`src/rtl/oci_trace_capture.sv`:
```
// OCI trace capture: buffers DCT words with byte counts in a bounded FIFO
// and tracks the test-ending lifecycle. Trace loss is reported through overflow/drop_count.
module oci_trace_capture #(
  parameter int DATA_W  = 30,
  parameter int COUNT_W = 4,
  parameter int DEPTH   = 16,
  parameter int DROP_W  = 8,
  localparam int PTR_W  = $clog2(DEPTH),
  localparam int LVL_W  = $clog2(DEPTH) + 1,
  localparam int ENT_W  = COUNT_W + DATA_W
) (
  input  logic               clk,
  input  logic               reset_n,
  input  logic               arm,
  input  logic               dct_valid,
  input  logic [DATA_W-1:0]  dct_buffer,
  input  logic [COUNT_W-1:0] dct_count,
  input  logic               test_ending,
  input  logic               test_has_ended,
  input  logic               rd_req,
  output logic               rd_valid,
  output logic [ENT_W-1:0]   rd_data,
  output logic [LVL_W-1:0]   fifo_level,
  output logic               overflow,
  output logic [DROP_W-1:0]  drop_count,
  output logic [1:0]         state,
  output logic               done
);

  typedef enum logic [1:0] {
    IDLE   = 2'd0,
    ARMED  = 2'd1,
    ENDING = 2'd2,
    ENDED  = 2'd3
  } state_t;

  state_t state_q, state_d;

  logic [ENT_W-1:0] mem [DEPTH];
  logic [PTR_W-1:0] wr_ptr, rd_ptr;
  logic             full, empty;
  logic             wr_attempt, wr_accept, rd_accept, drop;

  assign full  = (fifo_level == LVL_W'(DEPTH));
  assign empty = (fifo_level == '0);

  // Capture is gated on the registered state, so a sample coinciding with
  // the rising edge of test_ending is still written.
  assign wr_attempt = (state_q == ARMED) && dct_valid && (dct_count != '0);
  assign rd_accept  = rd_req && !empty;
  assign wr_accept  = wr_attempt && (!full || rd_accept);
  assign drop       = wr_attempt && full && !rd_accept;

  always_ff @(posedge clk) begin
    if (!reset_n) state_q <= IDLE;
    else          state_q <= state_d;
  end

  always_comb begin
    state_d = state_q;
    case (state_q)
      IDLE:    if (arm) state_d = ARMED;
      ARMED: begin
        if (test_has_ended)   state_d = ENDED;
        else if (test_ending) state_d = ENDING;
      end
      ENDING:  if (test_has_ended) state_d = ENDED;
      ENDED:   state_d = ENDED;
      default: state_d = IDLE;
    endcase
  end

  // Storage needs no reset; validity is tracked by the pointers and level.
  always_ff @(posedge clk) begin
    if (wr_accept) mem[wr_ptr] <= {dct_count, dct_buffer};
  end

  always_ff @(posedge clk) begin
    if (!reset_n) begin
      wr_ptr     <= '0;
      rd_ptr     <= '0;
      fifo_level <= '0;
      rd_valid   <= 1'b0;
      rd_data    <= '0;
    end else begin
      rd_valid <= rd_accept;
      if (wr_accept) wr_ptr <= wr_ptr + 1'b1;
      if (rd_accept) begin
        rd_ptr  <= rd_ptr + 1'b1;
        rd_data <= mem[rd_ptr];
      end
      case ({wr_accept, rd_accept})
        2'b10:   fifo_level <= fifo_level + 1'b1;
        2'b01:   fifo_level <= fifo_level - 1'b1;
        default: fifo_level <= fifo_level;
      endcase
    end
  end

  always_ff @(posedge clk) begin
    if (!reset_n) begin
      overflow   <= 1'b0;
      drop_count <= '0;
    end else if (drop) begin
      overflow <= 1'b1;
      if (drop_count != {DROP_W{1'b1}}) drop_count <= drop_count + 1'b1;
    end
  end

  assign state = state_q;
  assign done  = (state_q == ENDED) && empty;

endmodule

```
`config.mk`:
```
export PLATFORM = asap7
export DESIGN_NAME = oci_trace_capture
export DESIGN_NICKNAME = d
export VERILOG_FILES = /design/src/rtl/oci_trace_capture.sv
export SDC_FILE = /design/constraint.sdc
export NUM_CORES = 1
export LEC_CHECK = 0
export BUFFER_PORTS_ARGS = -buffer_cell BUFx2_ASAP7_75t_R
export CAP_MARGIN = 20
export CELL_PAD_IN_SITES_DETAIL_PLACEMENT = 0
export CELL_PAD_IN_SITES_GLOBAL_PLACEMENT = 2
export CORE_ASPECT_RATIO = 1.25
export CORE_UTILIZATION = 45
export CORNER = BC
export CTS_CLUSTER_SIZE = 28
export DETAILED_ROUTE_END_ITERATION = 12
export MAX_ROUTING_LAYER = M5
export PLACE_DENSITY_LB_ADDON = 0.1
export SYNTH_ARGS = -nofsm -noshare
export SYNTH_HDL_FRONTEND = slang
export SYNTH_SLANG_ARGS = --single-unit
```
`constraint.sdc`:
```
# times in ps, capacitances in fF
create_clock -name clk -period 710 [get_ports clk]
set_clock_uncertainty 10 [all_clocks]
set_input_delay 35.5 -clock clk [delete_from_list [all_inputs] [get_ports clk]]
set_output_delay 35.5 -clock clk [all_outputs]
set_load 1 [all_outputs]
```
After elaboration in Yosys (flattened, before gate mapping) --
Memories as Yosys holds them, arrays and structs flattened. A register that Yosys moved wholly into a read port is not among the register bits. Index checks and enable logic that the tools add are counted. Widths: inputs -> output; s select.
Word-level totals: bits in registers 25, RAM bits 544, input bits 41, output and inout bits 52, logic and storage cells 49, memories 1
Memory list:
- mem | depth 16, width 34, rd ports 1, clocked after Yosys merged registers in 1, wr ports 1, line 39 | logic [ENT_W-1:0] mem [DEPTH];
Cells by class: add/sub/neg operators 5, equal/unequal tests 10, muxes and demuxes 8, reduce and logical (&&, ||, !) cells 18
Operators with widths (count):
- $pmux 5 s2 | 1
- $add 4x1->4 const B | 2
- $add 8x1->8 const B | 1
- $mux 2 | 4
- $ne 8x8->1 const B | 1
- $pmux 2 s4 | 1
- $logic_and 1x1->1 | 7
- $eq 2x2->1 const B | 3
- $add 5x1->5 const B | 1
- $eq 5x5->1 const B | 1
- $logic_not 5->1 | 1
- $sub 5x1->5 const B | 1
- $eq 2x1->1 const B | 2
- $logic_not 1->1 | 4
- $ne 2x2->1 const B | 2
- $reduce_bool 4->1 | 1
- $ne 3x3->1 const B | 1
- $reduce_and 3->1 | 1
- $logic_not 2->1 | 1
- $mux 1 | 2
- $reduce_and 2->1 | 1
- $reduce_bool 2->1 | 1
- $logic_or 1x1->1 | 1

Logic depth before layout (Yosys ltp) --
Gate-level depths: netlist of run 1.
word-level depth 7, gate-level depth with buffers 13, depth with buffers taken out 10

Worst setup path before layout of run 1 --
Ideal clock, no wire load.
path kind reg-to-reg, start point register fifo_level[3], end point register fifo_level[3], library setup time 15.1 ps, arrival 265.1 ps, data required time 684.9 ps, setup slack 419.8 ps, stages on the path, launching flop included 11, path buffers 1, period minus slack after synthesis 290.2 ps, cells stage by stage DFFHQNx1 > AND5x1 > OR2x2 > BUFx2 > NOR2x2 > FAx1 > INVx1 > FAx1 > OA211x2 > OA21x2 > OA21x2
Between the ends: cells in the longest elaborated chain, start to end 7, elaborated cells between the ends (all ways) 13, those cells by class add/sub (2); eq/ne (3); mux (1); reduce/logical (7)
RTL lines:
- from (decl) | line 23 | output logic [LVL_W-1:0] fifo_level,
- from (signal assigned) | line 93 | 2'b10: fifo_level <= fifo_level + 1'b1;
- from (signal assigned) | line 94 | 2'b01: fifo_level <= fifo_level - 1'b1;
- from (signal assigned) | line 95 | default: fifo_level <= fifo_level;
- $logic_not 5->1 | line 45 | assign empty = (fifo_level == '0);
- $logic_not 1->1 | line 50 | assign rd_accept = rd_req && !empty;
- $logic_and 1x1->1 | line 50
- $logic_or 1x1->1 | line 51 | assign wr_accept = wr_attempt && (!full || rd_accept);
- $logic_and 1x1->1 | line 51
- $eq 2x1->1 / $eq 2x2->1 (equally long branches) | line 92 | case ({wr_accept, rd_accept})
- $pmux 5 s2 / $reduce_bool 2->1 (equally long branches)
Several ways; a longest one is shown, not always the timed one. A chain may end at the register's enable or synchronous reset.

Worst setup path after layout of run 1 --
start point register state_q[0], in the netlist state[0], end point memory mem[2][9] (netlist name)
Between the ends: cells in the longest elaborated chain, start to end 6
RTL lines:
- from (decl) | line 37 | state_t state_q, state_d;
- from (signal assigned) | line 56 | else state_q <= state_d;
- $eq 2x1->1 | line 49 | assign wr_attempt = (state_q == ARMED) && dct_valid && (dct_count != '0);
- $logic_and 1x1->1 (2 in series) | line 49
- $logic_and 1x1->1 | line 51
- $mux 1 | line 75 | if (wr_accept) mem[wr_ptr] <= {dct_count, dct_buffer};
- $mux 1 (not written as such) | line 75
- to (decl) | line 39
Every way passes these cells.

==> results of run 1 <==
[report_power, final]
part	switching (mW)	leakage [nW]	internal (mW)	total, mW
clock network	0.459	13.1	0.519	0.978
logic	0.468	181	0.535	1.00
registers	0.120	80.8	1.53	1.65
[registers in the layout, indices dropped and copies added (netlist names)]
register / flops
mem: 544
overflow: 1
drop_count: 8
rd_valid: 1
rd_data: 34
state: 2
fifo_level: 5
wr_ptr: 4
rd_ptr: 4
[final timing paths]
path / startpoint / endpoint / cells after the start
max: state[0] / mem[2][9] / 7
max reg2reg: state[0] / mem[2][9] / 7
min reg2reg: mem[6][0] / mem[6][0] / 2
min: dct_buffer[5] / mem[11][5] / 4
[worst min-delay path, cell delays in order]
cell,delay [ps]
BUFx2,13
BUFx2,13
BUFx2,23
AO21x1,21
[per-layer routing]
layer  share of wire (%)  track usage [%]  routed length, um  up-vias
M1                     -                -                  -    10400
M2                    43             25.4               3940    15000
M3                    50             22.0               4570      964
M4                   5.2             1.28                474      110
M5                   2.1             1.73                193        0
M6                     0                -                  0        0
M7                     0                -                  0        -
[cell usage in the layout (no fill, tap or decap), types with 31 or more instances in the layout]
master	n
OR3x1	31
BUFx2	227
DFFHQNx1	600
AO21x2	100
OA211x2	305
INVx1	339
AO21x1	387
OA33x2	56
NOR2x1	449
NAND2x1	387
OA21x2	115
[cell families after synthesis]
logic type                 count (synthesis)  share of synthesized area, %
AOI/OAI and AO/OA                        968                          24.9
and+or+nand+nor                          941                          21.0
buffers and inverters                    624                          10.1
DFF                                      603                          43.6
xor gates and xnor gates                   9                         0.358
adders and majority gates                  2                         0.101
[timing repair]
item | in CTS | in global routing
hold endpoints to repair | 547 | 1
setup buffers | 0 | 0
hold buffers | 128 | 1
resized for setup | 0 | 0
[area by class of cell]
cell class | instances | share of cell area (%)
clock buffer | 52 | 3.09
tap | 308 | 2.14
clock inverter | 6 | 0.129
sequential | 603 | 41.9
multi-input combinational | 1920 | 44.5
timing repair buffer | 248 | 4.65
inverter | 341 | 3.56
[through the flow]
| stage | utilization, % | total power [mW] | hold WS, ps |
|---|---|---|---|
| after floorplan | - | 2.53 | 29.1 |
| after global placement | 44.7 | 2.67 | 34.3 |
| after detailed placement | 44.7 | 2.67 | 34.4 |
| after CTS | 47.2 | 3.64 | 0.105 |
| after global routing | 47.3 | 3.73 | 0.216 |
| final | 47.3 | 3.63 | 3.29 |
==> run summary, run 1 <==
Max Slew Vio Count - 53
Final Cell Area - 420 um^2
Gr ovfl total - 0
Initial Util - 45.4%
FF+latch area - 176 um^2
Area growth, synth to finish - 4.09%
Post-Place Cells - 3290
FP Rows - 123
Status - finished with violations
Layout cell share with drive strength beyond 1 - 29.5%
Share of the yosys chip area belonging to registers - 43.6%
Clock transition at path regs - 16 ps
Final Hold Fails - 0
CP top delay family - simple AND/OR/NAND/NOR gates
Die area - 1020 um^2
Share of the synthesized area in the top cell type - 43.6%
Die Width - 28.8 um
Worst Setup End Kind - flop
Failing checks - max-slew violations
Slew @ Worst Pin - 346 ps
Final Cycle Share - 56.5%
Largest net degree at the start of global routing - 129
Filler cell count - 4666
Setup CP Type - reg -> reg
Synthesized area - 403 um^2
Max VDD drop - 4.23 mV
Vias in the first global route - 23400
Drt via density - 7.63
Final setup violation count - 0
Synthesized instance count - 3147
Worst-skew pair later-pin latency - 82 ps
Top cells by area, synth - DFFHQNx1, NOR2x1, OA211x2
Area of the multi-input gates - 187 um^2
Synth Register Bits - 603
Clk root buf - BUFx8
Crit path largest cell delay - 117 ps
Total Nets Final - 3188
Initial drt markers - 658
Final worst slack - 309 ps
Layout Cells excl Fill - 3478
Max-cap violations - 0
Syn nets - 3190
DRC - 0
PortBufs - 92
Post-synth cell types - 31
Final WL - 9.17 mm
Total track usage - 13.6%
Syn Area/Cell - 0.128 um^2
Yosys warnings - 1
Placed cell areas - 397 um^2
ANT cells - 0
CP Launch Type - flop
Crit-path cells - INVx2 > AND4x1 > AND5x2 > BUFx3 > NOR2x1 > AO21x1 > BUFx2
Leak pwr - 275 nW
DIE HEIGHT - 35.5 um
Post-DP HPWL - 5.21 mm
WP buf/inv - 3
Slew headroom - -8.10%
CTS tree - built
CTS Buffer Depth - 3
Critical Path RT - 773 ps
WL per Instance - 2.64 um
Fraction of registers with async set/reset - 0%
TritonCTS Sinks - 603
Dpl ws - 288 ps
Setup Total Neg Slack - 0 ps
Crit path time final - 401 ps
Global-route wire length before repair - 13.5 mm
Io pins - 93
Worst min path class - in -> reg
Most common cell in the netlist - DFFHQNx1
Vias - 26500
CP max-delay cell - AND5x2
Power per cell area - 8650 nW/um^2
Core Region - 888 um^2
Top_reg_cell synth - DFFHQNx1
CTS H-tree depth - 1
Commonest cells in the netlist - DFFHQNx1, NOR2x1, AO21x1, NAND2x1, INVx1
Worst Path Arrival - 464 ps
DRT Pass-1 Iters - 4
CP Max Fanout - 53
RSZ-0062 raised after global routing - no
CTS buffer count - 31
Fmax - 2490 MHz
Number of routed nets with antenna violations - 0
Placer Congestion - 0.588
Reg-to-reg slack, setup - 309 ps
Area leader, netlist - DFFHQNx1
(Power assumes the default switching activity.)
==> run 2, diff against run 1 <==
--- a/config.mk
+++ b/config.mk
@@ -5,12 +5,13 @@
 export SDC_FILE = /design/constraint.sdc
 export NUM_CORES = 1
 export LEC_CHECK = 0
+export ABC_AREA = 1
 export BUFFER_PORTS_ARGS = -buffer_cell BUFx2_ASAP7_75t_R
 export CAP_MARGIN = 20
 export CELL_PAD_IN_SITES_DETAIL_PLACEMENT = 0
 export CELL_PAD_IN_SITES_GLOBAL_PLACEMENT = 2
 export CORE_ASPECT_RATIO = 1.25
-export CORE_UTILIZATION = 45
+export CORE_UTILIZATION = 42
 export CORNER = BC
 export CTS_CLUSTER_SIZE = 28
 export DETAILED_ROUTE_END_ITERATION = 12
==> constraint.sdc (replaced) <==
# times in ps, capacitances in fF
create_clock -name clk -period 420 [get_ports clk]
set_clock_uncertainty 10 [all_clocks]
set_input_delay 21 -clock clk [delete_from_list [all_inputs] [get_ports clk]]
set_output_delay 21 -clock clk [all_outputs]
set_load 1 [all_outputs]
==> run 2 against run 1 <==
  * The flow now finishes without violations
  * Cell area rose by 31%
  * Power rose by 82%
  * Synthesized area rose by 29%
  * Sequential share of layout area fell by 10 points
  * Worst setup slack got worse by 240 ps
  * Wire length rose by 51%
  * Sequential cell count did not move
  * Combinational power rose by 110%
  * Non-clock buffer count rose by 131
  * Critical path depth did not move
  * Critical path type unchanged
  * Critical endpoint is now mem[5][9]
==> run summary, run 2 <==
Status - complete, no violations
Syn nets - 4133
Setup CP Type - reg -> reg
CTS H-tree depth - 2
RSZ-0062 raised after global routing - no
WP buf/inv - 1
Max Slew Vio Count - 0
Worst-skew pair later-pin latency - 75 ps
GRT M3 Usage - 25.5%
Fmax - 2860 MHz
Worst Path Arrival - 410 ps
Placer Congestion - 0.592
Worst setup path endpoint - mem[5][9]
Commonest cells after routing, fill and taps aside - DFFHQNx1, NAND2x1, INVx1, AOI21x1, NOR2x1
Clk root buf - BUFx8
CP Max Fanout - 52
Top cells by area, synth - DFFHQNx1, AOI21x1, NAND2x1
Total track usage - 15.4%
WL per Instance - 3.06 um
Worst Setup End Kind - flop
Core Region - 1230 um^2
Top_reg_cell synth - DFFHQNx1
Post-DP HPWL - 8.15 mm
Syn Area/Cell - 0.127 um^2
Leak pwr - 340 nW
Largest net degree at the start of global routing - 106
Most common cell after layout, fill and taps aside - DFFHQNx1
CP top delay family - simple AND/OR/NAND/NOR gates
Crit path largest cell delay - 54 ps
Largest registers - mem x544, rd_data x34, drop_count x8
Max-cap violations - 0
Sw Share - 34.1%
DIE HEIGHT - 41.4 um
Final Cycle Share - 83.3%
Pint - 4.36 mW
Synthesized instance count - 4090
Worst min path class - in -> reg
Filler cell count - 6374
R2R Path Start - state[1]
Initial drt markers - 317
Number of routed nets with antenna violations - 0
Die area - 1380 um^2
Seq pwr share - 39.1%
DRC - 0
Total power - 6.62 mW
CTS Buffer Depth - 3
Synth Register Bits - 603
Synthesized area - 520 um^2
Worst hold margin - 5.59 ps
Vias - 33500
Layout cell share with drive strength beyond 1 - 14.8%
TritonCTS Sinks - 603
Initial Util - 42.3%
Max reg flops - 544
Final WL - 13.8 mm
GRT M2 Usage - 28.9%
Most common cell in the netlist - DFFHQNx1
Total Nets Final - 4180
CP max-delay cell - DFFHQNx1
Crit-path cells - NAND3x2 > NOR2x2 > NAND2x2 > NOR3x2 > BUFx6f > NAND3x1 > NAND2x1
Share of the synthesized area in the top cell type - 33.8%
Area growth, synth to finish - 5.80%
Die Width - 33.5 um
Power per cell area - 12000 nW/um^2
Power share of the clock group - 29.3%
R2r worst-path depth - 7
Final Hold Fails - 0
P_sw - 2.26 mW
Post-CTS setup buffers - 0
Commonest cells in the netlist - DFFHQNx1, NAND2x1, INVx1
Clock transition at path regs - 13 ps
Crit path time final - 350 ps
M4 Use GR - 1.68%
FP Rows - 145
Critical Path RT - 480 ps
CTS tree - built
WP depth - 7
Busiest metal layer after global routing - M2
Drt via density - 7.41
Slew @ Worst Pin - 240 ps
Final setup violation count - 0
CP Launch Type - flop
DRT Pass-1 Iters - 4
ANT cells - 0
CTS buffer count - 36
Fraction of registers with async set/reset - 0%
Vias in the first global route - 29900
PortBufs - 92
Io pins - 93
Post-synth cell types - 37
Share of the yosys chip area belonging to registers - 33.8%
Global-route wire length before repair - 19.8 mm
Yosys warnings - 1
Biggest register - mem
R2R Path End - mem[5][9]
Gr ovfl total - 0
Area leader, netlist - DFFHQNx1
Max VDD drop - 6.49 mV
Hold path cells - 7
Combinational share of power - 31.6%
Setup Total Neg Slack - 0 ps
Slew headroom - 24.9%
Reg-to-reg slack, setup - 70 ps
Launch point of the worst path - state[1]
-- run 2: cell types whose count changed in the layout (fill, tap and decap cells not counted), sizes merged, moves of 135 or more --
cell and delta:
AOI21 +460, NOR3 +240, BUF +135, AO21 -200, NAND3 +265, OA211 -303, NAND2 +229, INV +223
-- run 2: area by class of cell --
cell class,instances,area (um^2),share of cell area (%)
clock inverter,7,0.685,0.124
sequential,603,176,31.9
tap,363,10.6,1.92
multi-input combinational,2554,290,52.7
timing repair buffer,379,32.4,5.89
inverter,563,24.9,4.52
clock buffer,56,15.9,2.89
-- run 2: per-layer routing --
layer,part of all wire [%],wire length [um],up-vias
M7,0,0,-
M6,0,0,0
M5,1.2,163,0
M4,5.2,718,130
M3,51,7050,1077
M2,43,5900,19300
M1,-,-,13000
-- run 2: worst reg2reg max path: cells and delay by family (launching register included) --
kind	cells	stage delay, ps
buf+inv	1	49
flops	1	54
simple gates	6	235
-- run 2: per-stage QoR --
step	setup WS (ps)	area [um^2]	utilization [%]	cells
after CTS	87.1	550	44.7	4525
after global placement	91.5	522	42.5	4304
after floorplan	130	520	-	4090
after detailed placement	89.0	522	42.5	4304
after global routing	67.6	550	44.7	4525
final	70.1	550	44.7	4525
-- run 2: how the worst min path moves through the flow --
stage                         end  slack [ps]       start
global placement       mem[7][24]          24  mem[7][24]
finish              fifo_level[3]           6      rd_req
floorplan               mem[7][6]          23   mem[7][6]
CTS                 fifo_level[3]         0.3      rd_req
detailed placement     mem[7][22]          24  mem[7][22]
global route        fifo_level[3]           3      rd_req
-- run 2: what timing repair did --
item                                   CTS  global route
endpoints found under the hold margin  564             0
resized for setup                        0             0
hold buffers                           158             0
-- run 2: cells by family (layout without fill, tap and decap cells) --
kind of cell | count (synthesis) | in the layout | share of synthesized area [%]
compound gates | 969 | 969 | 20.5
flops | 603 | 603 | 33.8
xor+xnor | 5 | 5 | 0.154
simple gates | 1578 | 1578 | 34.9
fa+ha+maj | 2 | 2 | 0.0785
buf+inv | 933 | 1005 | 10.6
-- run 2: power groups by stage --
| stage | sequential (mW) | combinational, mW | clock [mW] |
|---|---|---|---|
| global route | 2.60 | 2.20 | 2.02 |
| finish | 2.59 | 2.09 | 1.94 |
| floorplan | 2.64 | 1.74 | 0 |
| CTS | 2.59 | 2.10 | 1.96 |
| detailed placement | 2.67 | 2.06 | 0 |
| global placement | 2.67 | 2.06 | 0 |
==> run 3, diff against run 2 <==
--- a/config.mk
+++ b/config.mk
@@ -11,7 +11,7 @@
 export CELL_PAD_IN_SITES_DETAIL_PLACEMENT = 0
 export CELL_PAD_IN_SITES_GLOBAL_PLACEMENT = 2
 export CORE_ASPECT_RATIO = 1.25
-export CORE_UTILIZATION = 42
+export CORE_UTILIZATION = 38
 export CORNER = BC
 export CTS_CLUSTER_SIZE = 28
 export DETAILED_ROUTE_END_ITERATION = 12
==> constraint.sdc (replaced) <==
# times in ps, capacitances in fF
create_clock -name clk -period 300 [get_ports clk]
set_clock_uncertainty 10 [all_clocks]
set_input_delay 15 -clock clk [delete_from_list [all_inputs] [get_ports clk]]
set_output_delay 15 -clock clk [all_outputs]
set_load 1 [all_outputs]
==> run 3 against run 2 <==
  * Sequential cell count did not move
  * First-iteration DRC count fell by 2.8%
  * Non-clock buffer count rose by 60
  * Register-to-register slack got worse by 66 ps
  * Largest power group unchanged
  * Critical path depth rose by 2
  * Via count rose by 0.68%
  * Worst hold slack improved by 1.1 ps
  * Cell area rose by 1.6%
  * Core utilization fell by 3.5 points
==> run summary, run 3 (synthesized netlist as in run 2, its figures left out) <==
ANT cells - 0
WL per Instance - 3.08 um
Worst Path Arrival - 355 ps
Critical Path RT - 359 ps
RSZ-0062 raised after global routing - no
Power per cell area - 16200 nW/um^2
Area growth, synth to finish - 7.49%
Worst Setup End Kind - flop
Fmax - 3380 MHz
CTS tree - built
Layout Cells excl Fill - 4603
Max-cap violations - 0
Post-DP HPWL - 8.78 mm
Clk root buf - BUFx8
Layout cell share with drive strength beyond 1 - 16.2%
Die area - 1520 um^2
CTS Buffer Depth - 3
Max VDD drop - 5.42 mV
Number of routed nets with antenna violations - 0
PortBufs - 92
Io pins - 93
Commonest cells after routing, fill and taps aside - DFFHQNx1, NAND2x1, INVx1, AOI21x1, NOR2x1
Worst-skew pair later-pin latency - 74 ps
FP Rows - 152
Max Slew Vio Count - 0
Max reg flops - 544
Core Region - 1360 um^2
Initial drt markers - 308
Largest net degree at the start of global routing - 76
Gr ovfl total - 0
Die Width - 35.1 um
Vias - 33700
Global-route wire length before repair - 20.2 mm
CTS H-tree depth - 2
Worst min path class - in -> reg
Vias in the first global route - 30600
Post-Place Cells - 4372
Total power - 9.08 mW
Largest registers - mem x544, rd_data x34, drop_count x8
Util after Layout - 41.2%
CTS buffer count - 35
Setup Total Neg Slack - 0 ps
CP Max Fanout - 30
DRT Pass-1 Iters - 6
Placer Congestion - 0.594
TritonCTS Sinks - 603
DIE HEIGHT - 43.4 um
Initial Util - 38.4%
Final WL - 14.2 mm
Most common cell after layout, fill and taps aside - DFFHQNx1
Drt via density - 7.33
Final setup violation count - 0
Setup CP Type - reg -> reg
Clock transition at path regs - 16 ps
DRC - 0
Slew @ Worst Pin - 193 ps
Leak pwr - 354 nW
Status - complete, no violations
Total track usage - 14.4%
Biggest register - mem
Crit path time final - 296 ps
Final Hold Fails - 0
Total Nets Final - 4239
CP Launch Type - flop
Slew headroom - 39.6%
Final Cycle Share - 98.6%
==> run 3: area by class of cell <==
| cell class | instances | area (um^2) |
|---|---|---|
| Sequential cell | 603 | 176 |
| Tap cell | 381 | 11.1 |
| Multi-Input combinational cell | 2554 | 291 |
| Clock buffer | 56 | 14.0 |
| Fill cell | 6831 | 797 |
| Inverter | 563 | 24.9 |
| Clock inverter | 7 | 0.787 |
| Timing Repair Buffer | 439 | 42.0 |
==> run 3: report_power, final <==
| part | switching (mW) | total (mW) | leakage, nW | internal, mW |
|---|---|---|---|---|
| Combinational | 1.81 | 2.96 | 244 | 1.15 |
| Clock | 1.18 | 2.48 | 14.1 | 1.31 |
| Sequential | 0.167 | 3.63 | 96.3 | 3.47 |
==> run 3: critical path: stages, from the launching register on <==
cell and delay, ps:
DFFHQNx2 54, NAND3x2 20, NOR2x2 10, BUFx2 20, NAND2x2 17, NOR3x2 16
BUFx6f 23, BUFx24 24, NAND3x2 41, NAND2x2 7
==> run 3: worst paths after layout <==
path         slack [ps]            from  depth (start not counted)           to
max reg2reg           4        state[1]                          9   mem[2][29]
min                   7  dct_buffer[18]                          6  mem[12][18]
min reg2reg          24      mem[7][22]                          1   mem[7][22]
max                   4        state[1]                          9   mem[2][29]
==> run 3: routing by layer <==
metal | vias to the layer above | track usage, % | routed length (um) | part of all wire, %
M7 | - | - | 0 | 0
M6 | 0 | - | 0 | 0
M5 | 0 | 1.08 | 172 | 1.2
M4 | 127 | 1.74 | 662 | 4.7
M3 | 977 | 24.0 | 7290 | 51
M2 | 19500 | 26.7 | 6080 | 43
M1 | 13100 | - | - | -
==> run 3: per-stage QoR <==
step | worst slack (ps) | cell area, um^2 | hold slack (ps)
after floorplan | 10.3 | 520 | 18.2
after global placement | 13.0 | 532 | 24.0
after detailed placement | 17.4 | 532 | 24.3
after CTS | 12.3 | 558 | 0.362
after global routing | 1.01 | 559 | 3.05
final | 4.05 | 559 | 6.71
==> run 3: repair_timing <==
action                                 4_1_cts  5_1_grt
gates resized for setup                      0       10
endpoints found under the hold margin      585        0
setup endpoints to repair                    0       52
setup buffers                                0        6
hold buffers                               162        0
